**src/rtl/lfsr_pkg.sv**
```systemverilog
// Shared constants and the feedback helper for the 16-bit Fibonacci LFSR.
package lfsr_pkg;

    localparam int          LFSR_WIDTH = 16;
    localparam logic [15:0] LFSR_TAPS  = 16'h002D;
    localparam logic [15:0] LFSR_SEED  = 16'hACE1;

    // Parity of the tapped state bits, mixed with the external entropy bit.
    function automatic logic lfsr_feedback(
        input logic [LFSR_WIDTH-1:0] state,
        input logic [LFSR_WIDTH-1:0] taps,
        input logic                  rnd
    );
        lfsr_feedback = (^(state & taps)) ^ rnd;
    endfunction

endpackage : lfsr_pkg

```
**src/rtl/lfsr.sv**
```systemverilog
// 16-bit Fibonacci LFSR: shifts right every clock, the XOR of the tapped
// bits (and the external random bit) enters the MSB. State comes straight
// from flops.
// Optional build macro LFSR_LOCKUP_RECOVERY_EN: when defined, an all-zero
// state reloads SEED on the next non-reset edge instead of shifting.
module lfsr
    import lfsr_pkg::*;
#(
    parameter int                     WIDTH = LFSR_WIDTH,
    parameter logic [LFSR_WIDTH-1:0]  TAPS  = LFSR_TAPS,
    parameter logic [LFSR_WIDTH-1:0]  SEED  = LFSR_SEED
) (
    input  logic             clk,
    input  logic             random,
    output logic [WIDTH-1:0] shiftreg,
    input  logic             rst
);

    logic [WIDTH-1:0] shiftreg_q;
    logic [WIDTH-1:0] shiftreg_d;
    logic             fb_s;

    // Next-state: shift right with the feedback bit entering at the MSB.
    always_comb begin
        fb_s       = lfsr_feedback(shiftreg_q, TAPS, random);
        shiftreg_d = {fb_s, shiftreg_q[WIDTH-1:1]};
`ifdef LFSR_LOCKUP_RECOVERY_EN
        if (shiftreg_q == {WIDTH{1'b0}}) begin
            shiftreg_d = SEED;
        end else begin
            shiftreg_d = {fb_s, shiftreg_q[WIDTH-1:1]};
        end
`endif
    end

    // State register; synchronous reset reloads the seed with top priority.
    always_ff @(posedge clk) begin
        if (rst) begin
            shiftreg_q <= SEED;
        end else begin
            shiftreg_q <= shiftreg_d;
        end
    end

    assign shiftreg = shiftreg_q;

endmodule : lfsr

```
**config.mk**
```make
export PLATFORM = ihp-sg13g2
export DESIGN_NAME = lfsr
export DESIGN_NICKNAME = d
export VERILOG_FILES = /design/src/rtl/lfsr_pkg.sv /design/src/rtl/lfsr.sv
export SDC_FILE = /design/constraint.sdc
export NUM_CORES = 1
export LEC_CHECK = 0
export BUFFER_PORTS_ARGS = -buffer_cell sg13g2_buf_1
export CAP_MARGIN = 10
export CORE_AREA = 18 18 81 84
export CTS_CLUSTER_DIAMETER = 150
export DETAILED_ROUTE_END_ITERATION = 10
export DIE_AREA = 0 0 99 102
export PLACE_DENSITY = 0.43
export SLEW_MARGIN = 25
export SYNTH_ARGS = -nofsm -noshare
export SYNTH_HDL_FRONTEND = slang
export SYNTH_SLANG_ARGS = --single-unit
```
**constraint.sdc**
```tcl
create_clock -name clk -period 0.9 [get_ports clk]
set_input_delay 0.045 -clock clk [delete_from_list [all_inputs] [get_ports clk]]
set_output_delay 0.045 -clock clk [all_outputs]
set_load 0.02 [all_outputs]
```
==> impl_results.md, run 1 <==
* Status: completed
* Die height at 102 um
* Worst path required time at 0.97 ns
* Crit share post-route at 77.01%
* Total wire length at 1519 um
* CTS clock-pin slew for the worst setup and hold paths at 0.05 ns
* DR vias/cell at 4.190
* R2r endpoint: shiftreg[15]
* Initial drt markers at 2
* Layout area overhead at 29.52%
* Element type at the critical path start: flip-flop
* Max Slew Vio Count at 0
* Grt total ovfl at 0
* Flop2flop setup slack at 0.21 ns
* CTS buffer count at 5
* Via count at 331
* Post-synthesis register bit count at 16
* Crit end category: flip-flop
* TritonRoute pass-1 iters at 2
* Ys Warns at 1
* Number of global-route vias before repair at 364
* Max FFs per register at 16
* GRT Resource Usage Total at 2.566%
* Port Buf Inserts at 18
* Initial antenna violation count at 0
* Register area share after synthesis at 77.28%
* Slew headroom at 95.04%
* Dpl hpwl at 1232 um
* Mapped cell area at 1014 um2
* Post-Syn Instances at 39
* Hold endpoint: shiftreg[2]
* DIE AREA at 10100 um2
* Slew of the pin with the lowest slew margin at 0.1245 ns
* CTS tree: done
* FMAX at 1443 MHz
* Hold_buf cts at 0
* Hold Path Cell Cnt at 2
* Fin. Hold Viols at 0
* Mux contribution to synthesized area at 1.789%
* Leakage power at 169.1 nW
* Simple-Gate Fraction of Synth Area at 15.21%
* Core footprint at 4010 um2
* # setup viols final at 0
* Nets at 84
* Reg2Reg Launch Point: shiftreg[3]
* I/O pins at 19
* Max-fanout violation count at 0
* Metal3 WL at 792 um
* Share of cells above drive strength 1 at 6.329%
* VDD IR max at 0.005895 V
* # DRC at 0
* Cells on worst reg2reg path at 3
* RSZ-0062 raised after global routing: no
* Largest family of logic cells by synthesized area: simple AND/OR/NAND/NOR gates
* Synth unique cells at 8
* H-Tree Level Count at 2
* Final Critical Period at 0.6931 ns
* Setup slack after placement at 0.2078 ns
* CP max FO at 3
* Avg Cell Area, Syn at 26.01 um2
* Max Cap Violations at 0
* Pwr Density at 1032 nW/um2
* Setup TNS Final at 0 ns
* Site Rows at 17
* Diode count at 0
* Die X at 99 um
* Pin count of the biggest net entering global routing at 8
* CP arrival at 0.76 ns
* Setup ws final at 0.2069 ns
* Xor/xnor share of the synthesized area at 4.293%
* Min-delay src: rst
* Wirelength per Cell at 19.23 um
* Post-synthesis compound-gate area fraction at 0%
* Worst clock skew at 0.002339 ns
* Setup bufs post-CTS at 0
* Clock latency on the worst-skew pair at 0.18 ns
* CTS Sinks at 16
* RePlAce Congestion at 0.4589
* Initial Utilization at 25.29%
* Post-CTS sizing at 0
* WS Path Type: flip-flop to flip-flop
* Wl on Metal2 at 726 um
* Tap cell count at 0
* Min-Delay Path Class: input port to flip-flop
* Clk root buf: buf_2
* CTS max path bufs at 2
* Total power at 1.356 mW
* Metal4 wire len at 0 um
* DRT antenna net count at 0
* First-pass GRT wire length at 2498 um
==> per-layer routing <==
| layer | share of wire (%) | track usage (%) | up-vias |
|---|---|---|---|
| Metal1 | - | - | 197 |
| Metal2 | 48 | 5.595 | 134 |
| Metal3 | 52 | 4.719 | 0 |
| Metal4 | 0 | 0 | 0 |
| Metal5 | 0 | 0 | - |
==> synthesized netlist by cell type (all sizes together) <==
cell	count	area, um2
dfrbpq	16	783.8
nor2b	8	72.58
or2	8	72.58
xnor2	3	43.55
buf	1	7.258
mux2	1	18.14
nand2b	1	9.072
tiehi	1	7.258
==> power by group <==
group	total [mW]	switching, mW	internal, mW
clock	0.260	0.150	0.110
sequential	0.994	0.0136	0.981
combinational	0.102	0.0585	0.0435
total	1.36	0.222	1.13
==> final cells by class <==
cell class                 instances  area, um2
multi-input combinational         21      215.9
sequential                        16      783.8
fill                             280       2696
clock buffer                       5      45.36
timing repair buffer              21      152.4
tie                               16      116.1
==> per-stage QoR <==
stage,std cells,instance area (um2),utilization (%),hold WS [ns]
floorplan,54,1123,-,0.1538
global placement,74,1268,31.63,0.2670
detailed placement,74,1268,31.63,0.2666
CTS,79,1314,32.76,0.07606
global route,79,1314,32.76,0.07251
finish,79,1314,32.76,0.07216
==> worst max-delay path, cell delays in order, from the launching register on <==
cell and delay [ns]:
dfrbpq_1 0.20, xnor2_1 0.10, xnor2_1 0.11, mux2_1 0.17
==> cells by family (layout without fill, tap and decap cells) <==
group | after synthesis | in the layout
other | 1 | 16
buffers and inverters | 1 | 26
muxes | 1 | 1
and+or+nand+nor | 17 | 17
xor gates and xnor gates | 3 | 3
DFF | 16 | 16
==> how the worst max path moves through the flow <==
| stage | cells after the start | end | start |
|---|---|---|---|
| global route | 3 | shiftreg[15] | shiftreg[3] |
| global placement | 3 | shiftreg[15] | shiftreg[3] |
| finish | 3 | shiftreg[15] | shiftreg[3] |
| detailed placement | 3 | shiftreg[15] | shiftreg[3] |
| floorplan | 3 | shiftreg[15] | shiftreg[3] |
| CTS | 3 | shiftreg[15] | shiftreg[3] |
==> cell usage in the layout (no fill, tap or decap) <==
cell type / synthesis / layout
buf_1: 1 / 21
dfrbpq_1: 16 / 16
tiehi: 1 / 16
nor2b_1: 8 / 8
or2_1: 8 / 8
buf_2: 0 / 5
xnor2_1: 3 / 3
nand2b_1: 1 / 1
mux2_1: 1 / 1
Note: power is estimated with default switching activity, not from simulation.
==> inputs of run 2 (changes only) <==
--- a/config.mk
+++ b/config.mk
@@ -5,13 +5,14 @@
 export SDC_FILE = /design/constraint.sdc
 export NUM_CORES = 1
 export LEC_CHECK = 0
+export ABC_AREA = 1
 export BUFFER_PORTS_ARGS = -buffer_cell sg13g2_buf_1
 export CAP_MARGIN = 10
 export CORE_AREA = 18 18 81 84
 export CTS_CLUSTER_DIAMETER = 150
 export DETAILED_ROUTE_END_ITERATION = 10
 export DIE_AREA = 0 0 99 102
-export PLACE_DENSITY = 0.43
+export PLACE_DENSITY = 0.44
 export SLEW_MARGIN = 25
 export SYNTH_ARGS = -nofsm -noshare
 export SYNTH_HDL_FRONTEND = slang
==> constraint.sdc (replaced) <==
create_clock -name clk -period 0.8 [get_ports clk]
set_input_delay 0.04 -clock clk [delete_from_list [all_inputs] [get_ports clk]]
set_output_delay 0.04 -clock clk [all_outputs]
set_load 0.02 [all_outputs]
==> run 2 against run 1 <==
Effect of this change: routed wire length increased by 9.3%; flip-flop and latch count did not move; sequential share of layout area down 1.7 points; maximum frequency grew 4.1%; worst hold slack gained 0.071 ns; sequential power rose by 13%; critical path depth grew 2; via count is 1.5% lower; setup slack lost 0.073 ns; synthesized area increased by 3.8%; clock power rose by 12%; synthesized cell count rose by 13%; critical path type unchanged; largest cell class unchanged.
==> impl_results.md, run 2 <==
* CTS max path bufs at 2
* Sw Ratio at 16.62%
* Element type at the critical path start: flip-flop
* Min-Delay Path Class: input port to flip-flop
* RSZ-0062 raised after global routing: no
* RePlAce Congestion at 0.4584
* Internal power at 1.276 mW
* CP Cell Sequence: xor2_1 -> nand2_2 -> nand2_1 -> nand2b_2 -> nand3_1
* CP max FO at 4
* Crit-path slowest cell: dfrbpq_1
* Final Critical Period at 0.6657 ns
* Crit share post-route at 83.21%
* Setup ws final at 0.1343 ns
* Mapped cell area at 1052 um2
* Most common cell after layout, fill and taps aside: buf_1
* Number of global-route vias before repair at 378
* Yosys top cell area share at 74.48%
* Top post-synthesis cells by area: dfrbpq_1, nand2b_1, nor2b_1, xnor2_1, nand2_2
* Setup bufs post-CTS at 0
* First-pass GRT wire length at 2570 um
* Slew headroom at 94.58%
* Post-Syn Instances at 44
* Register area share after synthesis at 74.48%
* Layout area overhead at 28.45%
* Nets at 88
* CTS clock-pin slew for the worst setup and hold paths at 0.05 ns
* Commonest non-fill, non-tap cells in the layout: buf_1, dfrbpq_1, tiehi
* Comb pwr share at 7.9%
* Wirelength per Cell at 20.00 um
* Slew of the pin with the lowest slew margin at 0.1360 ns
* DIE AREA at 10100 um2
* Crit-path max cell delay at 0.23 ns
* DR vias/cell at 3.928
* CTS tree: done
* WS Path Type: flip-flop to flip-flop
* Initial drt markers at 11
* Initial antenna violation count at 0
* # setup viols final at 0
* Ys Warns at 1
* Final hold slack at 0.1436 ns
* Initial Utilization at 26.24%
* Port Buf Inserts at 18
* Avg Cell Area, Syn at 23.92 um2
* VDD IR max at 0.007698 V
* Worst path bufs/invs at 0
* Synth top cells by count: dfrbpq_1, nand2b_1, nor2b_1
* CTS Sinks at 16
* Setup TNS Final at 0 ns
* DRT antenna net count at 0
* H-Tree Level Count at 2
* Dpl hpwl at 1315 um
* Max Cap Violations at 0
* Area leader, netlist: dfrbpq_1
* Ys flop type: dfrbpq_1
* Grt total ovfl at 0
* Clock latency on the worst-skew pair at 0.18 ns
* GRT Resource Usage Total at 2.670%
* P_sw at 0.2543 mW
* Synth unique cells at 14
* Clock share of power at 19.1%
* Pin count of the biggest net entering global routing at 9
* Max Slew Vio Count at 0
* Flop pwr share at 73.0%
* Cell with the most instances after synthesis: dfrbpq_1
* Share of cells above drive strength 1 at 10.84%
* CTS buffer count at 5
* # DRC at 0
* Site Rows at 17
* I/O pins at 19
* Diode count at 0
* Post-synthesis register bit count at 16
* Worst path required time at 0.86 ns
* Pwr Density at 1132 nW/um2
* Crit end category: flip-flop
* Total power at 1.531 mW
* Tap cell count at 0
* Clk root buf: buf_2
* Setup slack after placement at 0.1446 ns
* Fin util at 33.71%
* Die height at 102 um
* Leakage power at 170.2 nW
* Core footprint at 4010 um2
* Total wire length at 1660 um
* Die X at 99 um
* Status: completed
* FMAX at 1502 MHz
* TritonRoute pass-1 iters at 3
* Fin. Hold Viols at 0
* Max-fanout violation count at 0
* Worst clock skew at 0.003962 ns
* Crit-path leading delay family: flip-flops
* Max FFs per register at 16
* Via count at 326
* CP arrival at 0.73 ns
==> run 2: cell count changes after synthesis, moves of 2 or more <==
cell / delta
nand2b_1: +6
nand2_2: +2
or2_1: -8
nand3_1: +2
==> run 2: repair_timing <==
action,4_1_cts,5_1_grt
gates resized for setup,0,0
endpoints found under the hold margin,1,0
hold buffers,1,0
==> run 2: path summary, 6_finish.rpt <==
path	start	end	slack (ns)	cells after the start
max	shiftreg[2]	shiftreg[15]	0.13	5
min	random	shiftreg[15]	0.14	4
min reg2reg	shiftreg[4]	shiftreg[3]	0.27	1
max reg2reg	shiftreg[2]	shiftreg[15]	0.13	5
==> run 2: cells by family (layout without fill, tap and decap cells) <==
group / Yosys count / count (layout) / synth area share (%)
xor gates and xnor gates: 3 / 3 / 4.138
buffers and inverters: 3 / 27 / 2.069
DFF: 16 / 16 / 74.48
other: 1 / 16 / 0.6897
and+or+nand+nor: 21 / 21 / 18.62
==> run 2: power by group through the flow <==
stage | Combinational [mW] | Sequential (mW) | Clock [mW]
2_1_floorplan | 0.0543 | 1.16 | 0
3_3_place_gp | 0.122 | 1.13 | 0
3_5_place_dp | 0.121 | 1.13 | 0
4_1_cts | 0.124 | 1.12 | 0.309
5_1_grt | 0.135 | 1.12 | 0.344
6_report | 0.121 | 1.12 | 0.292
==> run 2: routing by layer <==
layer	wire [um]	part of all wire, %	vias to the layer above	global-route usage [%]
Metal1	-	-	209	-
Metal2	921	55	117	6.488
Metal3	738	44	0	4.385
Metal4	0	0	0	0
Metal5	0	0	-	0
==> run 2: tightest hold or removal path: cells and delay by family <==
family,cells,cell delay (ns)
xor gates and xnor gates,1,0.07
buffers and inverters,1,0.06
and+or+nand+nor,2,0.12
==> run 2: cell type report <==
class	instances	area [um2]
fill	273	2658
inverter	2	12.70
timing repair buffer	20	154.2
sequential	16	783.8
tie	16	116.1
multi-input combinational	24	239.5
clock buffer	5	45.36
==> run 2: metrics by stage <==
stage          instances  area, um2
2_1_floorplan         59       1161
3_3_place_gp          77       1290
3_5_place_dp          77       1290
4_1_cts               83       1352
5_1_grt               83       1352
6_report              83       1352
==> inputs of run 3 (changes only) <==
--- a/config.mk
+++ b/config.mk
@@ -5,14 +5,14 @@
 export SDC_FILE = /design/constraint.sdc
 export NUM_CORES = 1
 export LEC_CHECK = 0
-export ABC_AREA = 1
+export ABC_AREA = 0
 export BUFFER_PORTS_ARGS = -buffer_cell sg13g2_buf_1
 export CAP_MARGIN = 10
 export CORE_AREA = 18 18 81 84
 export CTS_CLUSTER_DIAMETER = 150
 export DETAILED_ROUTE_END_ITERATION = 10
 export DIE_AREA = 0 0 99 102
-export PLACE_DENSITY = 0.44
+export PLACE_DENSITY = 0.43
 export SLEW_MARGIN = 25
 export SYNTH_ARGS = -nofsm -noshare
 export SYNTH_HDL_FRONTEND = slang
==> run 3 against run 2 <==
Effect of this change: setup slack got worse by 0.025 ns; via count rose by 0.61%; global-route usage shrank 0.052 points; utilization fell by 0.95 points; clock skew fell by 0.0016 ns; count of clock-buffer cells in the layout unchanged; register-to-register slack lost 0.02 ns; sequential share of layout area rose by 1.7 points; largest power group unchanged.
==> impl_results.md, run 3 (synthesis gave the netlist of run 1 again) <==
* Site Rows at 17
* Grt total ovfl at 0
* Dpl hpwl at 1242 um
* Crit end category: flip-flop
* Max Cap Violations at 0
* Number of global-route vias before repair at 377
* Setup bufs post-CTS at 0
* FMAX at 1448 MHz
* Min-Delay Path Class: input port to flip-flop
* Slew of the pin with the lowest slew margin at 0.1225 ns
* Core footprint at 4010 um2
* TritonRoute pass-1 iters at 2
* Element type at the critical path start: flip-flop
* Slew headroom at 95.11%
* Commonest non-fill, non-tap cells in the layout: buf_1, dfrbpq_1, tiehi
* Nets at 84
* Wirelength per Cell at 19.16 um
* CTS Sinks at 16
* Crit share post-route at 86.31%
* Worst path required time at 0.87 ns
* GRT Resource Usage Total at 2.618%
* VDD IR max at 0.002975 V
* Multi-input logic area at 215.9 um2
* CTS tree: done
* Via count at 328
* CP max FO at 3
* RePlAce Congestion at 0.4589
* Initial drt markers at 2
* Hold_buf cts at 0
* CTS max path bufs at 2
* Setup TNS Final at 0 ns
* Die height at 102 um
* Layout area overhead at 29.52%
* CTS buffer count at 5
* First-pass GRT wire length at 2556 um
* Diode count at 0
* # setup viols final at 0
* RSZ-0062 raised after global routing: no
* Final Critical Period at 0.6905 ns
* I/O pins at 19
* Max Slew Vio Count at 0
* H-Tree Level Count at 2
* # DRC at 0
* Worst clock skew at 0.002393 ns
* Initial Utilization at 25.29%
* Tap cell count at 0
* Die X at 99 um
* Total wire length at 1514 um
* Leakage power at 171.1 nW
* DR vias/cell at 4.152
* Initial antenna violation count at 0
* DIE AREA at 10100 um2
* Most common cell after layout, fill and taps aside: buf_1
* Max FFs per register at 16
* CTS clock-pin slew for the worst setup and hold paths at 0.05 ns
* Port Buf Inserts at 18
* Pin count of the biggest net entering global routing at 8
* Post-CTS sizing at 0
* Share of cells above drive strength 1 at 6.329%
* DRT antenna net count at 0
* Pwr Density at 1160 nW/um2
* WS Path Type: flip-flop to flip-flop
* Fin. Hold Viols at 0
* Clk root buf: buf_2
* Sequential cell area at 783.8 um2
* Total power at 1.524 mW
* Status: completed
* Layout fillers at 275
* CP arrival at 0.76 ns
* Clock latency on the worst-skew pair at 0.18 ns
* Max-fanout violation count at 0
-- run 3: changes by cell type in the layout (fill, tap and decap cells not counted), moves of 2 or more --
cell      change
or2_1         +8
nand2b_1      -6
buf_1         +2
nand2_2       -2
nand3_1       -2
-- run 3: cell type report --
cell class / count / share of cell area (%)
tie: 16 / 8.840
sequential: 16 / 59.67
timing repair buffer: 21 / 11.60
clock buffer: 5 / 3.453
multi-input combinational: 21 / 16.44
-- run 3: path summary, 6_finish.rpt --
path,start,end,slack [ns],cells after the start
hold reg to reg,shiftreg[9],shiftreg[8],0.27,1
hold / removal,rst,shiftreg[2],0.07,2
setup / recovery,shiftreg[3],shiftreg[15],0.11,3
setup reg to reg,shiftreg[3],shiftreg[15],0.11,3
-- run 3: where the power goes --
group	switching [mW]	internal, mW
clock	0.167	0.123
sequential	0.0156	1.10
combinational	0.0660	0.0489
total	0.248	1.28
-- run 3: critical path, cell delays in order, from the launching register on --
cell and delay (ns):
dfrbpq_1 0.20, xnor2_1 0.10, xnor2_1 0.11, mux2_1 0.17
-- run 3: metal layers --
layer	track usage, %	vias up	wire, um
Metal3	4.868	0	799
Metal1	-	197	-
Metal2	5.642	131	715
Metal5	0	-	0
Metal4	0	0	0
-- run 3: stage by stage --
step	cells	hold WS [ns]	area [um2]	util, %	setup WS, ns
global route	79	0.07158	1314	32.76	0.05510
finish	79	0.06605	1314	32.76	0.1095
floorplan	54	0.1488	1123	-	0.05448
global placement	74	0.2670	1268	31.63	0.1187
CTS	79	0.06363	1314	32.76	0.1046
detailed placement	74	0.2619	1268	31.63	0.1100
